$ cat src/rtl/seven_seg_pkg.sv
// Shared constants and helpers for the multiplexed 7-segment display driver.
package seven_seg_pkg;

    localparam int unsigned MAX_DIGITS = 8;
    localparam int unsigned MIW        = $clog2(MAX_DIGITS);

    // All segments dark (segments are active-low).
    localparam logic [6:0] SEG_BLANK = 7'h7F;

    // Active-low glyphs, bit order {g,f,e,d,c,b,a}.
    localparam logic [6:0] GLYPH [16] = '{
        7'b1000000,  // 0
        7'b1111001,  // 1
        7'b0100100,  // 2
        7'b0110000,  // 3
        7'b0011001,  // 4
        7'b0010010,  // 5
        7'b0000010,  // 6
        7'b1111000,  // 7
        7'b0000000,  // 8
        7'b0010000,  // 9
        7'b0001000,  // A
        7'b0000011,  // b
        7'b1000110,  // C
        7'b0100001,  // d
        7'b0000110,  // E
        7'b0001110   // F
    };

    // Leading-zero blank mask: digit i>0 is blanked when it and every
    // higher digit hold zero. Digit 0 always stays visible.
    function automatic logic [MAX_DIGITS-1:0] blank_mask(
        input logic [4*MAX_DIGITS-1:0] val,
        input int unsigned             num_digits,
        input logic                    blank_lz
    );
        logic [MAX_DIGITS-1:0] m;
        logic                  all_zero;
        m        = '0;
        all_zero = 1'b1;
        for (int unsigned i = MAX_DIGITS - 1; i >= 1; i--) begin
            if (i < num_digits) begin
                all_zero = all_zero && (val[4*i +: 4] == 4'h0);
                m[i]     = blank_lz && all_zero;
            end
        end
        return m;
    endfunction

endpackage

$ cat src/rtl/seven_seg_scan_driver_decode.sv
// Combinational nibble-to-glyph decoder; optionally suppresses A-F.
module seg7_glyph_decode
    import seven_seg_pkg::*;
#(
    parameter int HEX_EN = 1
) (
    input  logic [3:0] i_nibble,
    output logic [6:0] o_glyph
);

    // Table lookup, with nibbles above 9 forced dark when hex is disabled.
    always_comb begin
        o_glyph = GLYPH[i_nibble];
        if ((HEX_EN == 0) && (i_nibble > 4'd9)) begin
            o_glyph = SEG_BLANK;
        end
    end

endmodule

$ cat src/rtl/seven_seg_scan_driver.sv
// Time-multiplexed common-anode 7-segment driver with double-buffered
// value, leading-zero blanking, brightness PWM and inter-digit guard time.
module seven_seg_scan_driver
    import seven_seg_pkg::*;
#(
    parameter int NUM_DIGITS   = 4,
    parameter int DIGIT_CYCLES = 100000,
    parameter int GUARD        = 200,
    parameter int HEX_EN       = 1
) (
    input  logic                    clk,
    input  logic                    rst_n,
    input  logic [4*NUM_DIGITS-1:0] value,
    input  logic [NUM_DIGITS-1:0]   dp_in,
    input  logic                    load,
    input  logic                    blank_lz,
    input  logic [2:0]              bright,
    output logic [6:0]              seg,
    output logic                    dp,
    output logic [NUM_DIGITS-1:0]   an,
    output logic                    frame_done
);

    localparam int unsigned CW = (DIGIT_CYCLES > 1) ? $clog2(DIGIT_CYCLES) : 1;
    localparam int unsigned IW = (NUM_DIGITS > 1) ? $clog2(NUM_DIGITS) : 1;
    localparam int unsigned OW = 40;

    localparam logic [CW-1:0] SLOT_LAST = CW'(DIGIT_CYCLES - 1);
    localparam logic [IW-1:0] IDX_LAST  = IW'(NUM_DIGITS - 1);
    localparam logic [OW-1:0] USABLE    = OW'(DIGIT_CYCLES - GUARD);
    localparam logic [OW-1:0] GUARD_W   = OW'(GUARD);

    logic [CW-1:0]           r_slot_cnt;
    logic [IW-1:0]           r_idx;
    logic [4*NUM_DIGITS-1:0] r_shadow_val;
    logic [NUM_DIGITS-1:0]   r_shadow_dp;
    logic [4*NUM_DIGITS-1:0] r_disp_val;
    logic [NUM_DIGITS-1:0]   r_disp_dp;
    logic [6:0]              r_seg;
    logic                    r_dp;
    logic [NUM_DIGITS-1:0]   r_an;
    logic                    r_frame_done;

    logic                    w_slot_last;
    logic                    w_wrap;
    logic [3:0]              w_nib;
    logic                    w_dp_bit;
    logic [6:0]              w_glyph;
    logic [4*MAX_DIGITS-1:0] w_val_ext;
    logic [MAX_DIGITS-1:0]   w_mask;
    logic                    w_blank_sel;
    logic [OW-1:0]           w_on_len;
    logic [OW-1:0]           w_slot_w;
    logic                    w_in_win;
    logic                    w_lit;

    assign w_slot_last = (r_slot_cnt == SLOT_LAST);
    assign w_wrap      = w_slot_last && (r_idx == IDX_LAST);

    // Slot counter and digit index; index advances when the slot wraps.
    always_ff @(posedge clk) begin
        if (!rst_n) begin
            r_slot_cnt <= '0;
            r_idx      <= '0;
        end else if (w_slot_last) begin
            r_slot_cnt <= '0;
            r_idx      <= (r_idx == IDX_LAST) ? '0 : r_idx + 1'b1;
        end else begin
            r_slot_cnt <= r_slot_cnt + 1'b1;
        end
    end

    // Shadow takes every load; display copies the pre-edge shadow at the
    // frame wrap, so a load on the wrap cycle lands one frame later.
    always_ff @(posedge clk) begin
        if (!rst_n) begin
            r_shadow_val <= '0;
            r_shadow_dp  <= '0;
            r_disp_val   <= '0;
            r_disp_dp    <= '0;
        end else begin
            if (load) begin
                r_shadow_val <= value;
                r_shadow_dp  <= dp_in;
            end
            if (w_wrap) begin
                r_disp_val <= r_shadow_val;
                r_disp_dp  <= r_shadow_dp;
            end
        end
    end

    // Select the nibble and decimal point of the digit currently scanned.
    always_comb begin
        w_nib    = '0;
        w_dp_bit = 1'b0;
        for (int unsigned d = 0; d < NUM_DIGITS; d++) begin
            if (r_idx == IW'(d)) begin
                w_nib    = r_disp_val[4*d +: 4];
                w_dp_bit = r_disp_dp[d];
            end
        end
    end

    assign w_val_ext   = (4*MAX_DIGITS)'(r_disp_val);
    assign w_mask      = blank_mask(w_val_ext, NUM_DIGITS, blank_lz);
    assign w_blank_sel = w_mask[MIW'(r_idx)];

    seg7_glyph_decode #(
        .HEX_EN (HEX_EN)
    ) u_decode (
        .i_nibble (w_nib),
        .o_glyph  (w_glyph)
    );

    // PWM window: full-width product before the divide-by-8.
    assign w_on_len = (USABLE * (OW'(bright) + OW'(1))) >> 3;
    assign w_slot_w = OW'(r_slot_cnt);
    assign w_in_win = (w_slot_w >= GUARD_W) && (w_slot_w < (GUARD_W + w_on_len));
    assign w_lit    = w_in_win && !w_blank_sel;

    // Registered outputs; segments and dp go dark whenever no anode is on.
    always_ff @(posedge clk) begin
        if (!rst_n) begin
            r_seg        <= SEG_BLANK;
            r_dp         <= 1'b1;
            r_an         <= '1;
            r_frame_done <= 1'b0;
        end else begin
            r_frame_done <= w_wrap;
            if (w_lit) begin
                r_an  <= ~(NUM_DIGITS'(1) << r_idx);
                r_seg <= w_glyph;
                r_dp  <= ~w_dp_bit;
            end else begin
                r_an  <= '1;
                r_seg <= SEG_BLANK;
                r_dp  <= 1'b1;
            end
        end
    end

    assign seg        = r_seg;
    assign dp         = r_dp;
    assign an         = r_an;
    assign frame_done = r_frame_done;

endmodule

$ cat config.mk
export PLATFORM = asap7
export DESIGN_NAME = seven_seg_scan_driver
export DESIGN_NICKNAME = d
export VERILOG_FILES = /design/src/rtl/seven_seg_pkg.sv /design/src/rtl/seven_seg_scan_driver_decode.sv /design/src/rtl/seven_seg_scan_driver.sv
export SDC_FILE = /design/constraint.sdc
export NUM_CORES = 1
export LEC_CHECK = 0
export BUFFER_PORTS_ARGS = -buffer_cell BUFx3_ASAP7_75t_R
export CAP_MARGIN = 20
export CORE_MARGIN = 3
export CORE_UTILIZATION = 45
export CORNER = TC
export CTS_CLUSTER_DIAMETER = 20
export CTS_CLUSTER_SIZE = 16
export DETAILED_ROUTE_END_ITERATION = 7
export PLACE_DENSITY = 0.71
export RECOVER_POWER = 25
export SYNTH_ARGS = -nofsm -noshare
export SYNTH_HDL_FRONTEND = slang
export SYNTH_SLANG_ARGS = --single-unit
$ cat constraint.sdc
# times in ps, capacitances in fF
create_clock -name clk -period 340 [get_ports clk]
set_input_delay 17 -clock clk [delete_from_list [all_inputs] [get_ports clk]]
set_output_delay 17 -clock clk [all_outputs]
set_load 1 [all_outputs]
== After elaboration in Yosys (flattened, before gate mapping) ==
Memories as Yosys holds them, arrays and structs flattened. A register that Yosys moved wholly into a read port is not among the register bits.
Cells that the tools add are included.

* Flip-flop bits (word level): 65
* ROM bits: 112
* Input bits: 27
* Memories kept: 1

* Add/sub/neg operators: 4
* Multipliers: 1
* $lt $le $gt $ge: 3
* Equal/unequal tests: 4
* Shift-type cells: 1
* Multiplexer cells: 11
* Bitwise gates (word level): 4
* Reduce and logical (&&, ||, !) cells: 16

{| class="wikitable"
|+ Memory list
! memory !! words !! width !! read ports !! clocked after Yosys merged registers in !! write ports !! line !! RTL
|-
| (no name shown) || 16 || 7 || 1 || 1 || 0 || seven_seg_scan_driver_decode.sv:13 || <nowiki>o_glyph = GLYPH[i_nibble];</nowiki>
|}

{| class="wikitable"
|+ Operators with widths
! operator !! count
|-
| adder 8 x 18 -> 19 bit, first input constant || 1
|-
| less-than comparator 17 x 19 -> 1 bit || 1
|-
| multiplier 14 x 4 -> 18 bit, first input constant || 1
|-
| adder 17 x 1 -> 17 bit, second input constant || 1
|-
| equality test 17 bit, second input constant || 1
|-
| >= comparator 17 x 8 -> 1 bit, second input constant || 1
|-
| two-way mux 4 bit || 4
|-
| zero test 4 bit || 3
|-
| logical AND 1 bit || 8
|-
| two-way mux 1 bit || 5
|-
| inverter 4 -> 5 bit || 1
|-
| adder 3 x 1 -> 4 bit, second input constant || 1
|-
| equality test 2 bit, second input constant || 2
|-
| less-than comparator 2 x 4 -> 1 bit, second input constant || 1
|-
| inverter 4 bit || 1
|-
| << shifter 1 x 2 -> 4 bit, first input constant || 1
|-
| adder 2 x 1 -> 2 bit, second input constant || 1
|-
| binary-select mux 1 bit (select 2 bit) || 1
|-
| equality test 2 x 1 -> 1 bit, second input constant || 1
|-
| zero test 1 bit || 2
|-
| zero test 2 bit || 1
|-
| two-way mux 2 bit || 1
|-
| inverter 1 bit || 2
|-
| AND reduction 2 bit || 1
|-
| OR reduction 2 bit || 1
|}

== Depth between registers and ports, before layout ==
Gate-level depths: netlist of run 1.

* Word-level depth: 10
* Depth in mapped cells: 11

== Hierarchy ==
Synthesis of run 1 repeated with hierarchy kept, for this count alone.

* Cells, all modules: 389
* Area total of the unflattened synthesis: 53.188 um2

{| class="wikitable"
|+ Modules (own cells, without submodules)
! module !! instances !! cells an instance !! area each (um2) !! seq. area each (um2)
|-
| seven_seg_scan_driver || 1 || 354 || 49.601 || 20.995
|-
| seg7_glyph_decode || 1 || 35 || 3.587 || 0.000
|}

== Least setup slack after synthesis of run 1 ==
No wires, ideal clock.

* Path kind: flip-flop to flip-flop
* From: register r_slot_cnt[4]
* To: register r_slot_cnt[16]
* Setup time: 20.2 ps
* Arrival: 366.3 ps
* Required time: 319.8 ps
* Setup slack: -46.5 ps
* Cell stages (with the launch flop): 8
* Path buffers: 0
* Period minus slack after synthesis: 386.5 ps
* Path through: DFFHQNx1 > OR5x1 > OR5x1 > OR3x1 > OR3x1 > OR3x1 > OAI21x1 > AND3x2

* Longest elaborated chain between the ends: 2
* Elaborated cells on any way between the ends: 3
* Those cells by class: 1 x add/sub; 1 x eq/ne; 1 x reduce/logical

{| class="wikitable"
|+ Ends and longest elaborated chain
! what !! line !! RTL
|-
| from (decl) || seven_seg_scan_driver.sv:33 || <nowiki>logic [CW-1:0] r_slot_cnt;</nowiki>
|-
| from (signal assigned) || seven_seg_scan_driver.sv:69 || <nowiki>r_slot_cnt <= r_slot_cnt + 1'b1;</nowiki>
|-
| branches (longest 2 deep; another with adder 17 x 1 -> 17 bit) || n/a ||
|}

Parallel ways; which one is timed is not known.
A chain may end at the register's enable or synchronous reset.

== Worst setup path after layout of run 1 ==
Ends and elaborated chain as after synthesis.

==> impl_metrics.csv, run 1 <==
group,metric,value,unit
die,start_util,46.5,%
drt,post_drt_wl_per_cell,1.65,um
die,die_w,16.6,um
drt,via_per_inst,6.42,
power_and_ir_drop,p_switching,119,uW
synthesis,yosysTopAreaCell,"DFFHQNx1",
synthesis,synthSimpleGateAreaFrac,22.5,%
drt,vias,3510,
worst_setup_path,critPathCaptureType,"flop",
worst_setup_path,cp_slowest_cell,"DFFHQNx1",
worst_hold_path,hold_class,"input pin to flop",
clock_network,clk_latency,65,ps
synthesis,async_flop_share,0,%
clock_network,clock_tree.root_cell,"BUFx2",
drt,drt-initial-drc-count,127,
worst_setup_path,slowest_delay,60,ps
timing,setup_viol,0,
cells_and_area,fin_nets,494,
global_routing,grt_usage,3.93,%
worst_setup_path,path_common_cell,"OR3x1",
global_routing,grt_overflow,0,
timing,min_period_over_period,98.1,%
worst_setup_path,crit_end,"r_slot_cnt[16]",
place,dp_hpwl,687,um
clock_network,cts_setup_buffers,0,
place,dp_cells,491,
power_and_ir_drop,ir_worst_vdd,3.81,mV
synthesis,postSynthAreaPerCell,0.133,sq um
synthesis,synth.most_common_cell,"DFFHQNx1",
clock_network,cts_made_buffers,9,
run,max_cap_violations,0,
power_and_ir_drop,p_per_area,8210,mW/mm^2
die,die_area,274,sq um
clock_network,path_clk_slew,38,ps
drt,route.detailed.drc,0,
power_and_ir_drop,p_leak,0.0595,uW
power_and_ir_drop,seqPwrFrac,51.2,%
synthesis,synth_area_leaders,"DFFHQNx1, OA211x2, NAND2x1",
synthesis,synthAdderAreaFrac,1.19,%
drt,ant_nets,0,
synthesis,ys_seq_area_share,41.8,%
power_and_ir_drop,combPwrFrac,9.5,%
power_and_ir_drop,swShare,23.5,%
cells_and_area,finalNonFillerCells,547,
die,rows,38,
timing,slew_headroom,65.9,%
place,dpl_cell_area,56.3,sq um
worst_setup_path,rr_worst_depth,7,
timing,tightestPinTransition,109,ps
clock_network,cts_buffer_depth,2,
synthesis,yosys-top-cells-count,"DFFHQNx1, NAND2x1, INVx1",
power_and_ir_drop,pwr-share-clk,39.3,%
synthesis,ys_ff_latch,72,
worst_setup_path,critPathKind,"flop to flop",
global_routing,grt_pass1_vias,3211,
worst_setup_path,crit_chain,"OR5x1 > OR5x1 > OR3x1 > OR3x1 > OR3x1 > OAI21x1 > AND3x2",
worst_setup_path,critPathLaunch,"r_slot_cnt[4]",
clock_network,cts_tree,"done",
worst_setup_path,timing.rr.end,"r_slot_cnt[16]",
die,die_h,16.6,um
timing,timing.fmax,3000,MHz
drt,first_pass_iters,4,
clock_network,clock-sinks,72,
timing,finalCriticalPeriod,334,ps
place,port_buffers,39,
drt,drt-total-wl,903,um
synthesis,synth_xor_area_share,3.22,%
cells_and_area,final_cell_area,61.5,sq um
synthesis,synth_warnings,1,
worst_setup_path,start_kind,"flop",
cells_and_area,drive_above_1_share,40.6,%
clock_network,cts-htree-levels,3,
power_and_ir_drop,p_int,386,uW
place,place_congestion,0.521,
cells_and_area,area_growth,22.4,%
status,status,"complete, no violations",
worst_setup_path,cp.arrival,386,ps
worst_setup_path,r2r_start,"r_slot_cnt[4]",
die,io-pin-count,40,
synthesis,synth_area,50.3,sq um
synthesis,synth_cell_types,30,
synthesis,ys.flop_type,"DFFHQNx1",
synthesis,syn_inst,377,
synthesis,netlist.area_leader.share,41.8,%
cells_and_area,diodes,0,
timing,rsz0062_at_grt,"true",
worst_setup_path,crit_path_max_fanout,4,
synthesis,synth_comb_area_leader,"compound AO/OA/AOI/OAI gates",
global_routing,grt_pass1_wl,1460,um
worst_setup_path,worstPathRequired,393,ps
synthesis,synth_fp_nets,405,
timing,hold_violations,0,
synthesis,synth-compound-area-share,24.4,%
worst_setup_path,r2r_slack,6,ps
die,core,108,sq um
global_routing,grt_max_degree,41,
timing,clock_skew,7.15,ps
timing,slew_viol_final,0,
[registers in the layout, summed over array words and instances (netlist names)]
signal,count
r_disp_dp,4
dp,1
frame_done,1
r_slot_cnt,17
an,4
r_disp_val,16
seg,7
r_idx,2
r_shadow_val,16
r_shadow_dp,4
[stage by stage]
stage / total power, uW / worst slack [ps] / TNS [ps] / util (%) / hold WS (ps)
global route: 517 / -1.38 / -1.38 / 57.0 / 0.693
floorplan: 299 / -41.7 / -79.1 / - / 36.1
CTS: 507 / 4.60 / 0 / 57.0 / 1.40
detailed placement: 310 / 9.40 / 0 / 52.1 / 51.3
global placement: 310 / 14.1 / 0 / 52.1 / 51.1
finish: 505 / 6.48 / 0 / 57.0 / 3.89
[cells in the final DEF (no fill, tap or decap), types with 4 or more instances in the layout]
| cell type | n |
|---|---|
| AND2x2 | 10 |
| AND3x1 | 27 |
| AND4x1 | 4 |
| AO21x1 | 21 |
| AO221x1 | 8 |
| AOI21x1 | 5 |
| BUFx2 | 50 |
| BUFx3 | 62 |
| DFFHQNx1 | 72 |
| INVx1 | 35 |
| NAND2x1 | 39 |
| NOR2x1 | 5 |
| OA211x2 | 31 |
| OAI21x1 | 12 |
| OAI22x1 | 20 |
| OR2x2 | 15 |
| OR3x1 | 18 |
| XNOR2x2 | 4 |
| XOR2x2 | 5 |
[logic make-up (layout without fill, tap and decap cells)]
| kind of cell | count (synthesis) | count (layout) |
|---|---|---|
| DFF | 72 | 72 |
| xor gates and xnor gates | 10 | 10 |
| buffers and inverters | 62 | 156 |
| AOI/OAI and AO/OA | 103 | 103 |
| and+or+nand+nor | 126 | 126 |
| adders and majority gates | 4 | 4 |
[how the worst min path moves through the flow]
stage / from / endpoint / slack (ps) / depth (start not counted)
CTS: rst_n / r_idx[0] / 1 / 3
finish: rst_n / r_idx[0] / 4 / 3
global placement: dp_in[2] / r_shadow_dp[2] / 51 / 2
floorplan: dp_in[1] / r_shadow_dp[1] / 36 / 1
global route: rst_n / r_idx[0] / 0.7 / 3
detailed placement: value[1] / r_shadow_val[1] / 51 / 2
[routing by layer]
metal / GRT usage, % / vias to the layer above / share of wire [%] / routed length, um
M1: - / 1498 / - / -
M2: 7.84 / 1847 / 38 / 345
M3: 7.46 / 134 / 46 / 418
M4: 2.36 / 31 / 11 / 98
M5: 1.57 / 0 / 4.4 / 40
M6: 0 / 0 / 0 / 0
M7: 0 / - / 0 / 0
[repair_timing]
| item | CTS | global route |
|---|---|---|
| resized for setup | 0 | 0 |
| hold endpoints to repair | 20 | 0 |
| hold buffers | 40 | 0 |
| endpoints found under the setup margin | 0 | 1 |
[layout make-up]
cell class / count / area (sq um)
well taps: 76 / 2.22
clock inverters: 3 / 0.496
flip-flops and latches: 72 / 21.0
repair buffers: 104 / 8.63
fillers: 571 / 46.5
inverters: 36 / 1.59
multi-input cells: 243 / 25.8
clock buffers: 13 / 1.81
[power groups by stage]
stage	clock (uW)	sequential (uW)	combinational (uW)
after floorplan	0	270	29.0
after global placement	0	270	39.7
after detailed placement	0	270	40.1
after CTS	200	259	47.8
after global routing	207	259	50.3
final	199	259	47.9
[worst max-delay path, delay by kind of cell (launching register included)]
kind | cells | cell delay (ps)
simple gates | 6 | 246
flops | 1 | 60
compound gates | 1 | 16
Power figures use the tool's default switching activity.
==> run 2: changes to the inputs <==
Settings changed: CORE_UTILIZATION 45 to 53, PLACE_DENSITY 0.71 to 0.8.
==> impl_metrics.csv, run 2 (synthesis gave the netlist of run 1 again) <==
group,metric,value,unit
timing,setup_viol,0,
timing,slew_viol_final,0,
drt,via_per_inst,6.63,
worst_setup_path,worstPathRequired,389,ps
timing,clock_skew,5.83,ps
cells_and_area,drive_above_1_share,40.6,%
timing,rsz0062_at_grt,"false",
drt,first_pass_iters,4,
cells_and_area,diodes,0,
power_and_ir_drop,p_switching,113,uW
clock_network,clock_tree.root_cell,"BUFx2",
power_and_ir_drop,fin_total_pwr,473,uW
place,preCtsSetupSlack,20.7,ps
worst_setup_path,r2r_start,"r_slot_cnt[10]",
drt,drt-total-wl,913,um
clock_network,cts-resized-gates,0,
cells_and_area,reg_top3,"r_slot_cnt (17), r_disp_val (16), r_shadow_val (16)",
global_routing,grt_max_degree,41,
timing,fin_setup_tns,0,ps
worst_setup_path,path_common_cell,"OR3x1",
global_routing,grt_pass1_vias,3448,
cells_and_area,fin_nets,494,
global_routing,grt_pass1_wl,1490,um
clock_network,hold_buffers,41,
power_and_ir_drop,seqPwrFrac,54.7,%
timing,finalCriticalPeriod,324,ps
worst_setup_path,cp_slowest_cell,"DFFHQNx1",
clock_network,cts_setup_buffers,0,
worst_hold_path,min_from,"value[5]",
global_routing,grt_usage,4.53,%
die,core,91.3,sq um
worst_setup_path,critPathCaptureType,"flop",
worst_setup_path,crit_path_max_fanout,21,
cells_and_area,final_cell_area,60.7,sq um
die,start_util,55.0,%
place,port_buffers,39,
cells_and_area,layout_common_cells,"DFFHQNx1, BUFx3, BUFx2",
place,place_congestion,0.540,
worst_setup_path,crit_buf_inv,1,
die,io-pin-count,40,
cells_and_area,multiInputGateArea,25.8,sq um
global_routing,grt_overflow,0,
clock_network,cts-htree-levels,3,
drt,route.detailed.drc,0,
timing,timing.fmax,3080,MHz
power_and_ir_drop,p_per_area,7790,mW/mm^2
worst_hold_path,hold_class,"input pin to flop",
die,die_w,15.7,um
power_and_ir_drop,p_leak,0.0585,uW
worst_setup_path,start_kind,"flop",
cells_and_area,ff_latch_area,21.0,sq um
worst_setup_path,crit_chain,"OR4x1 > OR3x1 > OR3x1 > OR2x2 > OR3x1 > BUFx6f > OAI22x1",
drt,drt-initial-drc-count,84,
die,rows,35,
cells_and_area,finalNonFillerCells,541,
power_and_ir_drop,ir_worst_vdd,3.31,mV
status,status,"complete, no violations",
clock_network,cts_tree,"done",
worst_setup_path,cpLargestDelayFamily,"simple AND/OR/NAND/NOR gates",
timing,hold_violations,0,
die,die_h,15.7,um
place,dpl_cell_area,56.0,sq um
cells_and_area,largest_reg_flops,17,
clock_network,path_clk_slew,36,ps
power_and_ir_drop,swShare,24.0,%
clock_network,clk_latency,65,ps
cells_and_area,fillers,449,
cells_and_area,top_register,"r_slot_cnt",
clock_network,cts_made_buffers,9,
timing,min_period_over_period,95.4,%
timing,slew_headroom,65.2,%
worst_setup_path,critPathLaunch,"r_slot_cnt[10]",
drt,ant_nets,0,
power_and_ir_drop,pwr-share-clk,35.1,%
cells_and_area,area_growth,20.8,%
timing,tightestPinTransition,111,ps
place,dp_hpwl,674,um
power_and_ir_drop,p_int,359,uW
clock_network,clock-sinks,72,
cells_and_area,final_common_cell,"DFFHQNx1",
power_and_ir_drop,combPwrFrac,10.2,%
place,dp_cells,483,
clock_network,cts_buffer_depth,2,
worst_setup_path,cp.arrival,373,ps
timing,fin_ws,15.8,ps
drt,post_drt_wl_per_cell,1.69,um
worst_setup_path,critPathKind,"flop to flop",
run,max_cap_violations,0,
drt,vias,3587,
die,die_area,248,sq um
worst_setup_path,slowest_delay,79,ps
==> run 2: changes by cell type in the layout (fill, tap and decap cells not counted), sizes merged <==
cell     previous run  this run
CKINVDC             1         0
INV                38        39
==> run 2: final timing paths <==
check,endpoint,slack (ps),cells past startpoint
setup / recovery,r_disp_val[12],16,7
hold / removal,r_shadow_val[5],11,4
setup reg to reg,r_disp_val[12],16,7
hold reg to reg,r_disp_dp[1],47,1
==> run 2: metrics by stage <==
stage                     hold WS (ps)  util [%]
after detailed placement          51.3      61.3
after global routing              3.38      66.4
after CTS                         2.34      66.4
final                             10.6      66.4
after floorplan                   36.1         -
after global placement            51.1      61.3
==> run 2: area by class of cell <==
class                   count  area share (%)
repair buffers            104            14.1
clock buffers              13            2.38
flip-flops and latches     72            34.6
clock inverters             3           0.408
inverters                  36            2.62
multi-input cells         243            42.5
well taps                  70            3.36
==> run 2: layer usage <==
metal  wire, um  track usage (%)  share of wire (%)  up-vias
M1            -                -                  -     1497
M2          345             9.17                 38     1906
M3          425             8.66                 47      152
M4           95             2.39                 10       32
M5           47             1.95                5.1        0
M6            0                0                  0        0
M7            0                0                  0        -
==> run 2: power groups by stage <==
stage                     logic (uW)  clock network [uW]  registers, uW
final                           48.2                 166            259
after floorplan                 29.0                   0            270
after global routing            50.4                 175            259
after detailed placement        39.9                   0            270
after CTS                       47.8                 167            259
after global placement          39.3                   0            270
==> run 2: worst min-delay path, cell delays in order <==
cell,delay (ps)
BUFx2,15
BUFx3,16
BUFx2,16
OA211x2,29
==> run 3: changes to the inputs <==
Settings changed: CTS_BUF_LIST set to BUFx16f_ASAP7_75t_R.
==> impl_metrics.csv, run 3 (synthesis gave the netlist of run 1 again) <==
group,metric,value,unit
status,status,"complete, no violations",
timing,min_period_over_period,93.5,%
cells_and_area,final_cell_area,60.2,sq um
global_routing,grt_use_m4,2.22,%
worst_setup_path,slowest_delay,53,ps
worst_hold_path,min_from,"value[9]",
worst_setup_path,cp.arrival,350,ps
place,dp_hpwl,674,um
global_routing,grt_use_m2,9.24,%
worst_setup_path,crit_chain,"OR5x1 > OR5x1 > OR3x1 > OR3x1 > OR3x1 > OAI21x1 > AND3x2",
die,start_util,55.0,%
timing,whs,0.284,ps
worst_setup_path,crit_buf_inv,0,
worst_setup_path,start_kind,"flop",
cells_and_area,largest_reg_flops,17,
worst_hold_path,hold_depth,2,
timing,timing.fmax,3150,MHz
cells_and_area,fin_nets,461,
worst_setup_path,critPathCaptureType,"flop",
clock_network,hold_buffers,6,
worst_setup_path,cp_slowest_cell,"OR5x1",
timing,slew_viol_final,0,
global_routing,grt_overflow,0,
drt,route.detailed.drc,0,
place,dpl_cell_area,56.0,sq um
clock_network,cts_setup_buffers,0,
worst_setup_path,path_common_cell,"OR3x1",
global_routing,m3_usage,7.84,%
timing,setup_viol,0,
drt,ant_nets,0,
power_and_ir_drop,p_per_area,10300,mW/mm^2
worst_hold_path,hold_class,"input pin to flop",
die,io-pin-count,40,
timing,tightestPinTransition,159,ps
timing,finalCriticalPeriod,318,ps
cells_and_area,fillers,448,
worst_setup_path,worstPathRequired,372,ps
global_routing,grt_usage,4.32,%
worst_setup_path,cpLargestDelayFamily,"simple AND/OR/NAND/NOR gates",
power_and_ir_drop,ir_worst_vdd,5.49,mV
die,die_area,248,sq um
run,max_cap_violations,0,
worst_setup_path,r2r_slack,22,ps
cells_and_area,reg_top3,"r_slot_cnt (17), r_disp_val (16), r_shadow_val (16)",
drt,post_drt_wl_per_cell,1.74,um
global_routing,grt_pass1_vias,3219,
clock_network,clock_tree.root_cell,"BUFx16f",
place,port_buffers,39,
cells_and_area,multiInputGateArea,25.8,sq um
cells_and_area,top_register,"r_slot_cnt",
worst_setup_path,crit_path_max_fanout,4,
global_routing,busiest_layer,"M2",
place,place_congestion,0.540,
worst_hold_path,min_to,"r_shadow_val[9]",
timing,clock_skew,5.20,ps
clock_network,path_clk_slew,10,ps
worst_setup_path,rr_worst_depth,7,
cells_and_area,diodes,0,
cells_and_area,area_growth,19.7,%
timing,hold_violations,0,
timing,rsz0062_at_grt,"false",
clock_network,clock-sinks,72,
die,die_w,15.7,um
drt,first_pass_iters,4,
global_routing,grt_max_degree,41,
clock_network,cts_tree,"done",
die,core,91.3,sq um
worst_setup_path,r2r_start,"r_slot_cnt[0]",
drt,drt-initial-drc-count,119,
global_routing,grt_pass1_wl,1430,um
cells_and_area,ff_latch_area,21.0,sq um
drt,vias,3383,
clock_network,cts-resized-gates,0,
worst_setup_path,critPathKind,"flop to flop",
die,die_h,15.7,um
cells_and_area,layout_common_cells,"DFFHQNx1, BUFx3, NAND2x1",
clock_network,cts-htree-levels,3,
power_and_ir_drop,p_leak,0.0596,uW
die,rows,35,
clock_network,clk_latency,48,ps
worst_setup_path,timing.rr.end,"r_slot_cnt[16]",
cells_and_area,drive_above_1_share,35.6,%
clock_network,cts_buffer_depth,2,
power_and_ir_drop,fin_total_pwr,621,uW
drt,drt-total-wl,882,um
timing,slew_headroom,50.2,%
drt,via_per_inst,6.66,
cells_and_area,final_common_cell,"DFFHQNx1",
clock_network,cts_made_buffers,9,
## run 3: changes by cell type in the layout (fill, tap and decap cells not counted)
cell	before	now
BUFx3	59	57
INVx2	1	2
BUFx16f	0	10
INVx1	35	37
BUFx10	1	0
BUFx2	54	12
BUFx24	1	0
## run 3: where the power goes
part / switching, uW / internal, uW
Clock: 109 / 207
Sequential: 4.76 / 260
Combinational: 18.9 / 22.7
Total: 133 / 489
## run 3: worst max-delay path by stage
stage                             start              to  slack, ps  depth (start not counted)
after detailed placement      bright[2]          seg[0]         21                         10
after global routing      r_slot_cnt[9]          seg[0]         11                          7
after global placement    r_slot_cnt[0]  r_slot_cnt[16]         24                          7
final                     r_slot_cnt[0]  r_slot_cnt[16]         22                          7
after floorplan           r_slot_cnt[0]  r_slot_cnt[16]        -42                          7
after CTS                 r_slot_cnt[0]  r_slot_cnt[16]         23                          7
## run 3: cell type report
| class | instances | share of cell area, % |
|---|---|---|
| flip-flops and latches | 72 | 34.9 |
| inverters | 36 | 2.64 |
| clock buffers | 10 | 5.33 |
| well taps | 70 | 3.39 |
| multi-input cells | 243 | 42.9 |
| repair buffers | 71 | 10.2 |
| clock inverters | 6 | 0.654 |
## run 3: through the flow
step | setup slack [ps] | util [%] | setup TNS [ps] | std cells
6_report | 22.1 | 65.9 | 0 | 508
5_1_grt | 11.4 | 65.9 | 0 | 508
4_1_cts | 23.4 | 65.7 | 0 | 505
3_5_place_dp | 20.7 | 61.3 | 0 | 483
3_3_place_gp | 24.2 | 61.3 | 0 | 483
2_1_floorplan | -41.7 | - | -79.1 | 377
## run 3: layer usage
layer  part of all wire, %  wire, um
M4                     9.9        87
M7                       0         0
M2                      39       347
M6                       0         0
M5                     5.6        49
M3                      45       397
